$ cat src/rtl/adc_frame_packer.sv
// Packs each 8-channel ADC sample set into a frame of 32-bit RAM words inside a ping-pong buffer.
// Define ADC_FRAME_HDR_EN to prefix every frame with a {16'hA5A5, frame_cnt} header word.
module adc_frame_packer #(
    parameter int ADDR_WIDTH      = 14,
    parameter int FRAMES_PER_HALF = 1024
) (
    input  logic                  sys_clk,
    input  logic                  rst,
    input  logic                  adc_enable,
    input  logic                  adc_read_done,
    input  logic [15:0]           adc_ch1,
    input  logic [15:0]           adc_ch2,
    input  logic [15:0]           adc_ch3,
    input  logic [15:0]           adc_ch4,
    input  logic [15:0]           adc_ch5,
    input  logic [15:0]           adc_ch6,
    input  logic [15:0]           adc_ch7,
    input  logic [15:0]           adc_ch8,
    input  logic [1:0]            buf_ack,
    input  logic                  ovf_clr,
    output logic [ADDR_WIDTH-1:0] mem_wr_addr,
    output logic [31:0]           mem_wr_data,
    output logic                  mem_wr_en,
    output logic [1:0]            buf_ready,
    output logic                  buf_overflow,
    output logic [15:0]           drop_cnt,
    output logic [15:0]           frame_cnt,
    output logic                  busy
);

`ifdef ADC_FRAME_HDR_EN
    localparam int WPF = 5;
`else
    localparam int WPF = 4;
`endif
    localparam int                    HALF_WORDS  = FRAMES_PER_HALF * WPF;
    localparam logic [ADDR_WIDTH-1:0] HALF_BASE   = ADDR_WIDTH'(HALF_WORDS);
    localparam logic [ADDR_WIDTH-1:0] LAST_OFFSET = ADDR_WIDTH'(HALF_WORDS - 1);
    localparam logic [2:0]            LAST_WORD   = 3'(WPF - 1);

    typedef enum logic {IDLE, WRITE} state_t;

    state_t                  state, state_nxt;
    logic                    en_q;
    logic                    en_rise;
    logic                    frame_req;
    logic                    accept;
    logic                    drop;
    logic                    last_word;
    logic                    half_full;
    logic                    wr_half;
    logic [ADDR_WIDTH-1:0]   wr_offset;
    logic [2:0]              word_idx;
    logic [1:0]              pair;
    logic [1:0]              ready_set;
    logic [15:0]             shadow [8];

    // An enable rising edge restarts the capture session and swallows a coincident strobe.
    assign en_rise   = adc_enable & ~en_q;
    assign frame_req = adc_read_done & adc_enable & ~en_rise;
    assign half_full = last_word && (wr_offset == LAST_OFFSET);
    assign ready_set = half_full ? (2'b01 << wr_half) : 2'b00;

    // NOTE: every signal driven here gets a default first, so no path leaves one unassigned and no latch is inferred.
    always_comb begin
        state_nxt = state;
        mem_wr_en = 1'b0;
        busy      = 1'b0;
        accept    = 1'b0;
        drop      = 1'b0;
        last_word = 1'b0;
        case (state)
            IDLE: begin
                if (frame_req) begin
                    if (buf_ready[wr_half]) begin
                        drop = 1'b1;
                    end else begin
                        accept    = 1'b1;
                        state_nxt = WRITE;
                    end
                end
            end
            WRITE: begin
                mem_wr_en = 1'b1;
                busy      = 1'b1;
                drop      = frame_req;
                if (word_idx == LAST_WORD) begin
                    last_word = 1'b1;
                    state_nxt = IDLE;
                end
            end
            default: state_nxt = IDLE;
        endcase
    end

    // NOTE: sequential state uses non-blocking assignments so every register samples pre-edge values.
    always_ff @(posedge sys_clk or posedge rst) begin
        if (rst) state <= IDLE;
        else     state <= state_nxt;
    end

    // NOTE: the eight shadow registers are reset like any other flop; they are not a RAM macro.
    always_ff @(posedge sys_clk or posedge rst) begin
        if (rst) begin
            for (int i = 0; i < 8; i++) shadow[i] <= '0;
        end else if (accept) begin
            shadow[0] <= adc_ch1;
            shadow[1] <= adc_ch2;
            shadow[2] <= adc_ch3;
            shadow[3] <= adc_ch4;
            shadow[4] <= adc_ch5;
            shadow[5] <= adc_ch6;
            shadow[6] <= adc_ch7;
            shadow[7] <= adc_ch8;
        end
    end

    always_ff @(posedge sys_clk or posedge rst) begin
        if (rst) begin
            en_q         <= 1'b0;
            word_idx     <= '0;
            wr_half      <= 1'b0;
            wr_offset    <= '0;
            buf_ready    <= '0;
            buf_overflow <= 1'b0;
            drop_cnt     <= '0;
            frame_cnt    <= '0;
        end else begin
            en_q <= adc_enable;

            if (mem_wr_en) word_idx <= last_word ? 3'd0 : word_idx + 3'd1;

            if (en_rise) begin
                wr_half   <= 1'b0;
                wr_offset <= '0;
            end else if (mem_wr_en) begin
                if (half_full) begin
                    wr_half   <= ~wr_half;
                    wr_offset <= '0;
                end else begin
                    wr_offset <= wr_offset + 1'b1;
                end
            end

            if (en_rise)        frame_cnt <= '0;
            else if (last_word) frame_cnt <= frame_cnt + 16'd1;

            // Setting a half's ready flag overrides a simultaneous ack of that half.
            if (en_rise) buf_ready <= '0;
            else         buf_ready <= (buf_ready & ~buf_ack) | ready_set;

            // A drop overrides a simultaneous clear: the lost frame is the first one counted.
            if (en_rise) begin
                buf_overflow <= 1'b0;
                drop_cnt     <= '0;
            end else if (drop) begin
                buf_overflow <= 1'b1;
                if (ovf_clr)                    drop_cnt <= 16'd1;
                else if (drop_cnt != 16'hFFFF)  drop_cnt <= drop_cnt + 16'd1;
            end else if (ovf_clr) begin
                buf_overflow <= 1'b0;
                drop_cnt     <= '0;
            end
        end
    end

    assign mem_wr_addr = (wr_half ? HALF_BASE : '0) + wr_offset;

`ifdef ADC_FRAME_HDR_EN
    assign pair = word_idx[1:0] - 2'd1;
`else
    assign pair = word_idx[1:0];
`endif

    always_comb begin
        mem_wr_data = '0;
        if (mem_wr_en) begin
`ifdef ADC_FRAME_HDR_EN
            if (word_idx == 3'd0) mem_wr_data = {16'hA5A5, frame_cnt};
            else                  mem_wr_data = {shadow[{pair, 1'b1}], shadow[{pair, 1'b0}]};
`else
            mem_wr_data = {shadow[{pair, 1'b1}], shadow[{pair, 1'b0}]};
`endif
        end
    end

endmodule
$ cat config.mk
export PLATFORM = asap7
export DESIGN_NAME = adc_frame_packer
export DESIGN_NICKNAME = d
export VERILOG_FILES = /design/src/rtl/adc_frame_packer.sv
export SDC_FILE = /design/constraint.sdc
export NUM_CORES = 1
export LEC_CHECK = 0
export ABC_AREA = 1
export BUFFER_PORTS_ARGS = -buffer_cell BUFx2_ASAP7_75t_R
export CORE_UTILIZATION = 45
export CORNER = TC
export DETAILED_ROUTE_END_ITERATION = 6
export GPL_ROUTABILITY_DRIVEN = 0
export PLACE_DENSITY = 0.65
export REMOVE_ABC_BUFFERS = 1
export SKIP_LAST_GASP = 1
export SLEW_MARGIN = 30
export SYNTH_ARGS = -nofsm -noshare
export SYNTH_HDL_FRONTEND = slang
export SYNTH_SLANG_ARGS = --single-unit
$ cat constraint.sdc
# times in ps, capacitances in fF
create_clock -name sys_clk -period 1710 [get_ports sys_clk]
set_clock_uncertainty 20 [all_clocks]
set_input_delay 171 -clock sys_clk [delete_from_list [all_inputs] [get_ports sys_clk]]
set_output_delay 171 -clock sys_clk [all_outputs]
set_load 5 [all_outputs]
$ cat asap7_excerpts/config.mk
# From asap7/config.mk (excerpt)
# The design's config.mk overrides what is set with ?=.
export DONT_USE_CELLS          = *x1p*_ASAP7* *xp*_ASAP7*
export DONT_USE_CELLS          += SDF* ICG*
export IO_PLACER_H             ?= M4
export IO_PLACER_V             ?= M5
export PLACE_DENSITY ?= 0.60
export MIN_ROUTING_LAYER       ?= M2
export MIN_CLK_ROUTING_LAYER   ?= M4
export MAX_ROUTING_LAYER       ?= M7
$ cat asap7_excerpts/tech.lef
# From asap7/lef/asap7_tech_1x_201209.lef (excerpt)
LAYER M1
  TYPE ROUTING ;
  DIRECTION VERTICAL ;
  PITCH 0.036 ;
  WIDTH 0.018 ;
END M1
LAYER M2
  TYPE ROUTING ;
  DIRECTION HORIZONTAL ;
  WIDTH 0.018 ;
  PITCH 0.045 0.036 ;
END M2
LAYER M3
  TYPE ROUTING ;
  DIRECTION VERTICAL ;
  PITCH 0.036 ;
  WIDTH 0.018 ;
END M3
LAYER M4
  TYPE ROUTING ;
  DIRECTION HORIZONTAL ;
  PITCH 0.048 ;
  WIDTH 0.024 ;
END M4
LAYER M5
  TYPE ROUTING ;
  DIRECTION VERTICAL ;
  PITCH 0.048 ;
  WIDTH 0.024 ;
END M5
LAYER M6
  TYPE ROUTING ;
  DIRECTION HORIZONTAL ;
  PITCH 0.064 ;
  WIDTH 0.032 ;
END M6
LAYER M7
  TYPE ROUTING ;
  DIRECTION VERTICAL ;
  PITCH 0.064 ;
  WIDTH 0.032 ;
  TYPE ROUTING ;
  DIRECTION VERTICAL ;
END M7
# From asap7/lef/asap7sc7p5t_28_R_1x_220121a.lef (excerpt)
SITE asap7sc7p5t
  CLASS CORE ;
  SIZE 0.054 BY 0.270 ;
END asap7sc7p5t
$ cat asap7_excerpts/setRC.tcl
# From asap7/setRC.tcl (excerpt)
# Resistance in kohm and capacitance in fF, per um of wire. Final timing uses extracted values instead.
set_layer_rc -layer M2 -resistance 4.62311E-02 -capacitance 1.84542E-01
set_layer_rc -layer M3 -resistance 3.63251E-02 -capacitance 1.53955E-01
set_layer_rc -layer M4 -resistance 2.03083E-02 -capacitance 1.89434E-01
set_layer_rc -layer M5 -resistance 1.93005E-02 -capacitance 1.71593E-01
set_layer_rc -layer M6 -resistance 1.18619E-02 -capacitance 1.76146E-01
set_layer_rc -layer M7 -resistance 1.25311E-02 -capacitance 1.47030E-01
set_wire_rc -signal -resistance 3.23151E-02 -capacitance 1.73323E-01
set_wire_rc -clock -resistance 5.13971E-02 -capacitance 1.44549E-01
$ cat asap7_excerpts/cells.lib
/* Excerpt of the cell library that the flow read, with its values unchanged. Cells: for some kinds
   of gate, the type with the most total area after synthesis of the first run. It also covers part
   of the worst setup path after synthesis of the first run. Delay tables are given for some arcs of
   that path. The other tables are samples, cut to their first index points. All files have the
   units and conditions of the first. Other cells, attributes and tables are omitted. */
/* asap7/lib/NLDM/asap7sc7p5t_AO_RVT_TT_nldm_211120.lib.gz */
library (asap7sc7p5t_AO_RVT_TT_nldm_211120) {
  delay_model : table_lookup;
  capacitive_load_unit (1,ff);
  leakage_power_unit : "1pW";
  time_unit : "1ps";
  voltage_unit : "1V";
  nom_temperature : 25;
  nom_voltage : 0.7;
  operating_conditions (PVT_0P7V_25C) {
    process : 1;
    temperature : 25;
    voltage : 0.7;
  }
  lu_table_template (delay_template_7x7_x1) {
    variable_1 : input_net_transition;
    variable_2 : total_output_net_capacitance;
  }
  cell (AO21x1_ASAP7_75t_R) {
    area : 0.08748;
    leakage_power () {
      value : 121.333;
    }
    pin (Y) {
      direction : output;
      function : "(A1 * A2) + (B)";
      max_capacitance : 46.08;
    }
    pin (A1) {
      direction : input;
      capacitance : 0.556025;
    }
    pin (A2) {
      direction : input;
      capacitance : 0.57002;
    }
    pin (B) {
      direction : input;
      capacitance : 0.570737;
    }
  }
  cell (AOI21x1_ASAP7_75t_R) {
    area : 0.11664;
    pin (Y) {
      direction : output;
      function : "(!A1 * !B) + (!A2 * !B)";
      max_capacitance : 23.04;
      timing () {
        related_pin : "A2";
        timing_sense : negative_unate;
        timing_type : combinational;
        cell_rise (delay_template_7x7_x1) {
          index_1 ("5, 10, 20, 40, 80, 160, 320");
          index_2 ("0.36, 0.72, 1.44, 2.88, 5.76, 11.52, 23.04");
          values ( \
            "8.81627, 10.2534, 13.0825, 18.6841, 29.846, 52.1161, 96.6249", \
            "10.205, 11.6247, 14.4887, 20.0967, 31.2791, 53.5571, 98.0454", \
            "12.4691, 14.1163, 17.1697, 22.8172, 33.9947, 56.2696, 100.784", \
            "15.6743, 17.6764, 21.3561, 27.8388, 39.3208, 61.6117, 106.311", \
            "20.0445, 22.7222, 27.3163, 35.4464, 48.9634, 72.4076, 117.14", \
            "26.1347, 29.6034, 35.6474, 46.218, 63.007, 91.2883, 138.723", \
            "35.3782, 39.8761, 47.9934, 61.3944, 83.2175, 118.549, 175.997" \
          );
        }
      }
    }
    pin (A1) {
      direction : input;
      capacitance : 1.11252;
    }
    pin (A2) {
      direction : input;
      capacitance : 0.963289;
    }
    pin (B) {
      direction : input;
      capacitance : 1.13437;
    }
  }
}
/* asap7/lib/NLDM/asap7sc7p5t_INVBUF_RVT_TT_nldm_220122.lib.gz */
library (asap7sc7p5t_INVBUF_RVT_TT_nldm_211120) {
  lu_table_template (delay_template_7x7_x1) {
    variable_1 : input_net_transition;
    variable_2 : total_output_net_capacitance;
  }
  cell (INVx1_ASAP7_75t_R) {
    area : 0.04374;
    pin (Y) {
      direction : output;
      function : "!A";
      max_capacitance : 46.08;
      timing () {
        related_pin : "A";
        timing_sense : negative_unate;
        timing_type : combinational;
        cell_fall (delay_template_7x7_x1) {
          index_1 ("5, 10, 20, 40, 80, 160, 320");
          index_2 ("0.72, 1.44, 2.88, 5.76, 11.52, 23.04, 46.08");
          values ( \
            "6.00518, 8.39622, 13.0781, 22.4237, 41.1426, 78.379, 153.031", \
            "7.71302, 10.1596, 14.8368, 24.1492, 42.761, 80.0613, 154.617", \
            "10.1061, 13.3743, 18.4017, 27.697, 46.399, 83.5346, 158.105", \
            "13.269, 17.8226, 24.5832, 35.049, 53.655, 90.7296, 165.181", \
            "17.3575, 23.7179, 33.1966, 47.1425, 68.0362, 105.158, 179.514", \
            "22.5185, 31.2389, 44.3655, 63.7283, 92.1292, 134.491, 208.906", \
            "28.6074, 40.4989, 58.5851, 85.3283, 124.678, 182.428, 267.697" \
          );
        }
      }
    }
    pin (A) {
      direction : input;
      capacitance : 0.619928;
    }
  }
}
/* asap7/lib/NLDM/asap7sc7p5t_SEQ_RVT_TT_nldm_220123.lib */
library (asap7sc7p5t_SEQ_RVT_TT_nldm_220123) {
  power_lut_template (passive_power_template_7x1) {
    variable_1 : input_transition_time;
  }
  cell (DFFASRHQNx1_ASAP7_75t_R) {
    area : 0.37908;
    leakage_power () {
      value : 288.555;
    }
    pin (QN) {
      direction : output;
      function : "IQN";
      max_capacitance : 46.08;
    }
    pin (CLK) {
      direction : input;
      capacitance : 0.462899;
      internal_power () {
        when : "(!D * !RESETN * !SETN * !QN)";
        rise_power (passive_power_template_7x1) {
          index_1 ("5, 10");
          values ( \
            "0.267014, 0.264108" \
          );
        }
      }
    }
    pin (D) {
      direction : input;
      capacitance : 0.561679;
    }
    pin (RESETN) {
      direction : input;
      capacitance : 0.73979;
    }
    pin (SETN) {
      direction : input;
      capacitance : 1.07945;
    }
    ff (IQN,IQNN) {
      clear : "!SETN";
      clocked_on : "CLK";
      next_state : "!D";
      preset : "!RESETN";
    }
  }
}
/* asap7/lib/NLDM/asap7sc7p5t_SIMPLE_RVT_TT_nldm_211120.lib.gz */
library (asap7sc7p5t_SIMPLE_RVT_TT_nldm_211120) {
  cell (NOR2x1_ASAP7_75t_R) {
    area : 0.08748;
    leakage_power () {
      value : 82.0628;
    }
    pin (Y) {
      direction : output;
      function : "(!A * !B)";
      max_capacitance : 46.08;
    }
    pin (A) {
      direction : input;
      capacitance : 1.00136;
    }
    pin (B) {
      direction : input;
      capacitance : 1.01718;
    }
  }
}
* Use of the excerpt's cells after synthesis of the first run *
cells by type
  cell              count  area (um2)
  DFFASRHQNx1       183    69.372
  AO21x1            276    24.144
  NOR2x1            199    17.409
  AOI21x1           46     5.365
  INVx1             59     2.581
  other types (25)  229    24.742
  total             992    143.613

* Worst setup path after synthesis of the first run, arc by arc *
Ideal clock, no wire load.

launch
  path kind = register to output
  launch clock arrival = 0.0 ps

arc by arc
  cell         timing arc  transitions   slew at the input (ps)  output load (fF)  cell delay (ps)
  DFFASRHQNx1  CLK to QN   rise to rise  0.0                     3.74              67.5
  INVx1        A to Y      rise to fall  46.5                    1.07              16.3
  BUFx2        A to Y      fall to fall  17.9                    5.41              30.6
  BUFx2        A to Y      fall to fall  22.6                    5.47              32.4
  AO21x1       A1 to Y     fall to fall  22.9                    0.57              24.6
  AO21x1       B to Y      fall to fall  9.3                     0.96              22.9
  AOI21x1      A2 to Y     fall to rise  11.8                    5.00              28.8

end of the path
  arrival time = 223.1 ps
  data required time = 1519.0 ps
  setup slack = 1295.9 ps

==> out/qor.yml, run 1 <==
die_area_um2: 395
synthXorXnorAreaFrac_pct: 1.45
hold_path.class: "flop to flop"
pre_cts_slack_ps: 1172
clockBufferDepth: 2
yosysTopAreaCell: "DFFASRHQNx1"
hpwl_um: 2070
grt_pass1_wl_um: 4700
cp_slowest_cell: "BUFx3"
dp_cells: 1458
synth_cells: 992
ys_types: 30
ctsHoldBuffers: 0
arrival_ps: 387
crit_path_end_kind: "primary output"
crit_type: "flop to primary output"
coreArea_um2: 313
multiInputGateArea_um2: 63.4
fmax_mhz: 1730
place_area_um2: 165
hold_start: "drop_cnt[3]"
synth_seq_cells: 183
cts-resized-gates: 0
cp_common_cell: "AO21x1"
synth_top_area_share_pct: 48.3
route.m3.wl_um: 1380
synthAdderAreaFrac_pct: 0
synth_comb_area_leader: "compound AO/OA/AOI/OAI gates"
insertion_delay_ps: 87
finalCritPeriodShare_pct: 33.8
viasPerCell: 6.64
numCtsBuffers: 17
status: "finished clean"
io_buffers: 217
dr.first_iter.drc_count: 258
yosysSeqAreaShare_pct: 48.3
drive_gt1_share_pct: 22.5
tightest_slew_ps: 186
fillerInstances: 1716
synth_area_leaders: "DFFASRHQNx1, AO21x1, NOR2x1, AOI21x1, NAND2x1"
grt_use_total_pct: 9.37
dr.max_layer_used: "M5"
tritoncts: "done"
yosysWarnings: 1
setup_viol: 0
p_total_uw: 532
power_leakage_nw: 115
grt-ovfl-total: 0
htreeDepth: 4
layout.cells.non_filler: 1492
hold_ws_ps: 40.2
synth_compound_area_share_pct: 23.3
seq_area_um2: 69.4
cp_max_fo: 40
firstDrtPassIters: 4
slew_violations: 0
grt_max_degree: 145
rows: 65
m4_length_um: 316
power.density_nw_per_um2: 3100
clkTransAtPathRegs_ps: 18
cts_root_buffer: "BUFx4"
hold_viol_final: 0
r2r-start: "wr_half"
final_core_util_pct: 54.9
drcViolationCount: 0
critical_path_required_ps: 1519
max_stage_delay_ps: 66
routed_wl_um: 3010
peakVddDrop_uv: 796
timing.setup.tns_ps: 0
die_w_um: 19.9
grt_pass1_vias: 9386
cts_sinks: 183
fin_nets: 1486
final_area_um2: 172
initial_core_util_pct: 45.9
drt-m2-wl_um: 1190
path_cells: "INVx2 > BUFx3 > AO21x1 > AO21x1 > AOI21x1 > BUFx2"
rsz0062_at_grt: "no"
synthesis.area_um2: 144
slew_headroom_pct: 41.8
detail_route.wl_per_cell_um: 2.01
diodes: 0
avgSynthCellArea_um2: 0.145
die_h_um: 19.9
fin_crit_ps: 578
ant_nets: 0
area_growth_pct: 19.5
cp-start-kind: "flop"
post-cts-setup-buffers: 0
setup_ws_ps: 1132
crit_path_start: "word_idx[0]"
yosys.area_share.simple_pct: 19.5
pin_count: 218
vias: 9901
cap_violations: 0
cell families (layout without fill, tap and decap cells):
family,after synthesis,after routing
AND/OR/NAND/NOR,304,304
other,1,183
buffers and inverters,138,326
flip-flops,183,183
AO/OA/AOI/OAI,353,353
XOR/XNOR,13,13
synth_stat cells, drive strengths merged:
library cell,instances
NAND3,6
XNOR2,2
OR3,4
AOI211,2
AND4,1
AO21,276
OAI22,10
OA21,8
INV,66
AND3,12
NAND2,61
AOI21,46
NOR3,7
NOR2,202
XOR2,11
DFFASRHQN,183
BUF,72
OAI21,11
AND2,10
TIEHI,1
OR4,1
layer usage:
layer | track usage (%) | vias up
M1 | - | 3779
M2 | 22.6 | 5488
M3 | 17.5 | 527
M4 | 3.36 | 107
M5 | 2.99 | 0
M6 | 0 | 0
M7 | 0 | -
worst max-delay path, delay by kind of cell, from the launching register on:
family	cells	cell delay, ps
AOI/OAI and AO/OA	3	78
buffers and inverters	3	144
DFF	1	63
placed cells by master (no fill, tap or decap), types with 17 or more instances in the layout:
master       instances
INVx1               57
NAND2x1             58
BUFx2              217
BUFx10              17
DFFASRHQNx1        183
TIEHIx1            183
AOI21x1             46
NOR2x1             199
AO21x1             276
state kept, by name (all words and copies together) (netlist names):
name          cells
buf_overflow      1
buf_ready         2
drop_cnt         16
en_q              1
frame_cnt        16
shadow          128
state             1
word_idx          3
wr_half           1
wr_offset        14
power by group:
| part | internal, mW | switching [mW] | leakage, nW |
|---|---|---|---|
| registers | 0.170 | 0.0317 | 29.9 |
| clock network | 0.0482 | 0.0481 | 6.63 |
| logic | 0.110 | 0.124 | 78.1 |
area by class of cell:
type	instances	area share (%)
clock buffer	19	2.18
clock inverter	11	0.535
inverter	66	1.84
multi-input combinational	670	37.0
sequential	183	40.4
tap	130	2.21
tie	183	4.66
timing repair buffer	230	11.2
worst paths after layout:
kind                       cells past startpoint  slack (ps)        endpoint
setup / recovery                               6        1132  mem_wr_data[1]
hold / removal                                 1          40     drop_cnt[3]
setup reg to reg                               9        1200      shadow[85]
hold reg to reg                                1          40     drop_cnt[3]
max in group asynchronous                      5        1409       shadow[8]
min in group asynchronous                      2          69       shadow[4]
(Power assumes the default switching activity.)
==> run 2: changes to the inputs <==
- PLACE_DENSITY: 0.65 -> 0.68
- clock period: 1710 -> 510 ps (I/O delays scaled with it)
==> out/qor.yml, run 2 (synthesis results as in run 1) <==
status: "finished clean"
setup_viol: 0
timing.setup.tns_ps: 0
crit_path_end_kind: "primary output"
cp-start-kind: "flop"
insertion_delay_ps: 86
tritoncts: "done"
rsz0062_at_grt: "no"
grt_use_total_pct: 10.2
cap_violations: 0
slew_violations: 0
max_stage_delay_ps: 65
hpwl_um: 2080
rows: 65
place_area_um2: 165
grt_max_degree: 95
p_total_mw: 2.00
final_cell_mix: "BUFx2, AO21x1, NOR2x1"
firstDrtPassIters: 4
critical_path_required_ps: 439
fin_nets: 1887
grt_pass1_wl_um: 5220
detail_route.wl_per_cell_um: 1.80
cp_max_fo: 66
arrival_ps: 388
tightest_slew_ps: 236
htreeDepth: 4
r2r-start: "wr_half"
ant_nets: 0
timing.rr.end: "shadow[51]"
cts_root_buffer: "BUFx4"
die_h_um: 19.9
fin_crit_ps: 459
pin_count: 218
grt-ovfl-total: 0
cts_sinks: 183
regMostFlops: "shadow"
largest_registers: "shadow: 128 flops, drop_cnt: 16 flops, frame_cnt: 16 flops"
largest_reg_flops: 128
path_cells: "BUFx3 > AO21x1 > AO21x1 > AOI21x1 > BUFx2"
routed_wl_um: 3420
vias: 11860
cp_common_cell: "AO21x1"
numCtsBuffers: 17
clockBufferDepth: 2
post-cts-setup-buffers: 0
finalCritPeriodShare_pct: 90.0
power_leakage_nw: 141
hold_viol_final: 0
area_growth_pct: 39.6
final_area_um2: 200
coreArea_um2: 313
peakVddDrop_uv: 3250
ff2ff_path_depth: 9
die_w_um: 19.9
final_core_util_pct: 64.1
power.density_nw_per_um2: 9960
die_area_um2: 395
slew_headroom_pct: 26.4
drive_gt1_share_pct: 40.2
initial_core_util_pct: 45.9
clkTransAtPathRegs_ps: 20
drcViolationCount: 0
hold_path.class: "input pin to async pin"
grt_pass1_vias: 10960
dr.first_iter.drc_count: 274
fmax_mhz: 2180
fillerInstances: 1604
rrSetupSlack_ps: 112
io_buffers: 217
cp_slowest_cell: "DFFASRHQNx1"
viasPerCell: 6.26
crit_type: "flop to primary output"
layout_commonest_cell: "BUFx2"
diodes: 0
## run 2: cell count changes in the layout (fill, tap and decap cells not counted)
| cell | previous run | this run |
|---|---|---|
| BUFx10 | 17 | 21 |
| BUFx16f | 0 | 2 |
| BUFx2 | 217 | 615 |
| BUFx24 | 6 | 1 |
| BUFx3 | 5 | 7 |
| BUFx6f | 2 | 5 |
| BUFx8 | 1 | 0 |
| INVx3 | 7 | 3 |
| INVx4 | 5 | 3 |
| INVx5 | 2 | 7 |
| INVx6 | 0 | 1 |
## run 2: routing by layer
metal | share of wire (%) | wire length (um) | global-route usage [%] | vias up
M1 | - | - | - | 4583
M2 | 35 | 1190 | 23.1 | 6308
M3 | 49 | 1680 | 20.4 | 845
M4 | 12 | 422 | 3.99 | 124
M5 | 3.4 | 117 | 2.73 | 0
M6 | 0 | 0 | 0 | 0
M7 | 0 | 0 | 0 | -
## run 2: layout make-up
cell class / instances / area (um2) / area share, %
tie: 183 / 8.00 / 3.99
sequential: 183 / 69.4 / 34.6
inverter: 66 / 3.16 / 1.58
tap: 130 / 3.79 / 1.89
timing repair buffer: 631 / 47.6 / 23.7
clock buffer: 21 / 4.05 / 2.02
multi-input combinational: 670 / 63.4 / 31.6
clock inverter: 11 / 1.08 / 0.538
## run 2: how the worst max path moves through the flow
stage,to,start
finish,mem_wr_data[20],word_idx[0]
global route,mem_wr_data[23],word_idx[0]
global placement,frame_cnt[15],word_idx[0]
detailed placement,frame_cnt[15],word_idx[0]
floorplan,shadow[0],state
CTS,mem_wr_data[23],word_idx[0]
## run 2: metrics by stage
| step | hold slack (ps) | std cells | setup slack (ps) |
|---|---|---|---|
| 3_5_place_dp | 40.4 | 1463 | 122 |
| 6_report | 3.00 | 1895 | 50.8 |
| 5_1_grt | 0.676 | 1895 | 43.2 |
| 4_1_cts | -38.5 | 1797 | 69.2 |
| 2_1_floorplan | 20.6 | 1102 | -386 |
| 3_3_place_gp | 40.0 | 1463 | 125 |
## run 2: critical path: cells and delay by family, from the launching register on
kind,cells,cell delay (ps)
AO/OA/AOI/OAI,3,87
flip-flops,1,65
buffers and inverters,2,99
## run 2: timing repair
| item | CTS | global route |
|---|---|---|
| hold endpoints to repair | 198 | 88 |
| hold buffers | 302 | 95 |
| resized for setup | 0 | 0 |
| setup endpoints to repair | 0 | 0 |
## run 2: power breakdown
| group | switching (mW) | internal [mW] | total (mW) |
|---|---|---|---|
| registers | 0.110 | 0.570 | 0.680 |
| logic | 0.469 | 0.500 | 0.969 |
| clock network | 0.172 | 0.176 | 0.347 |
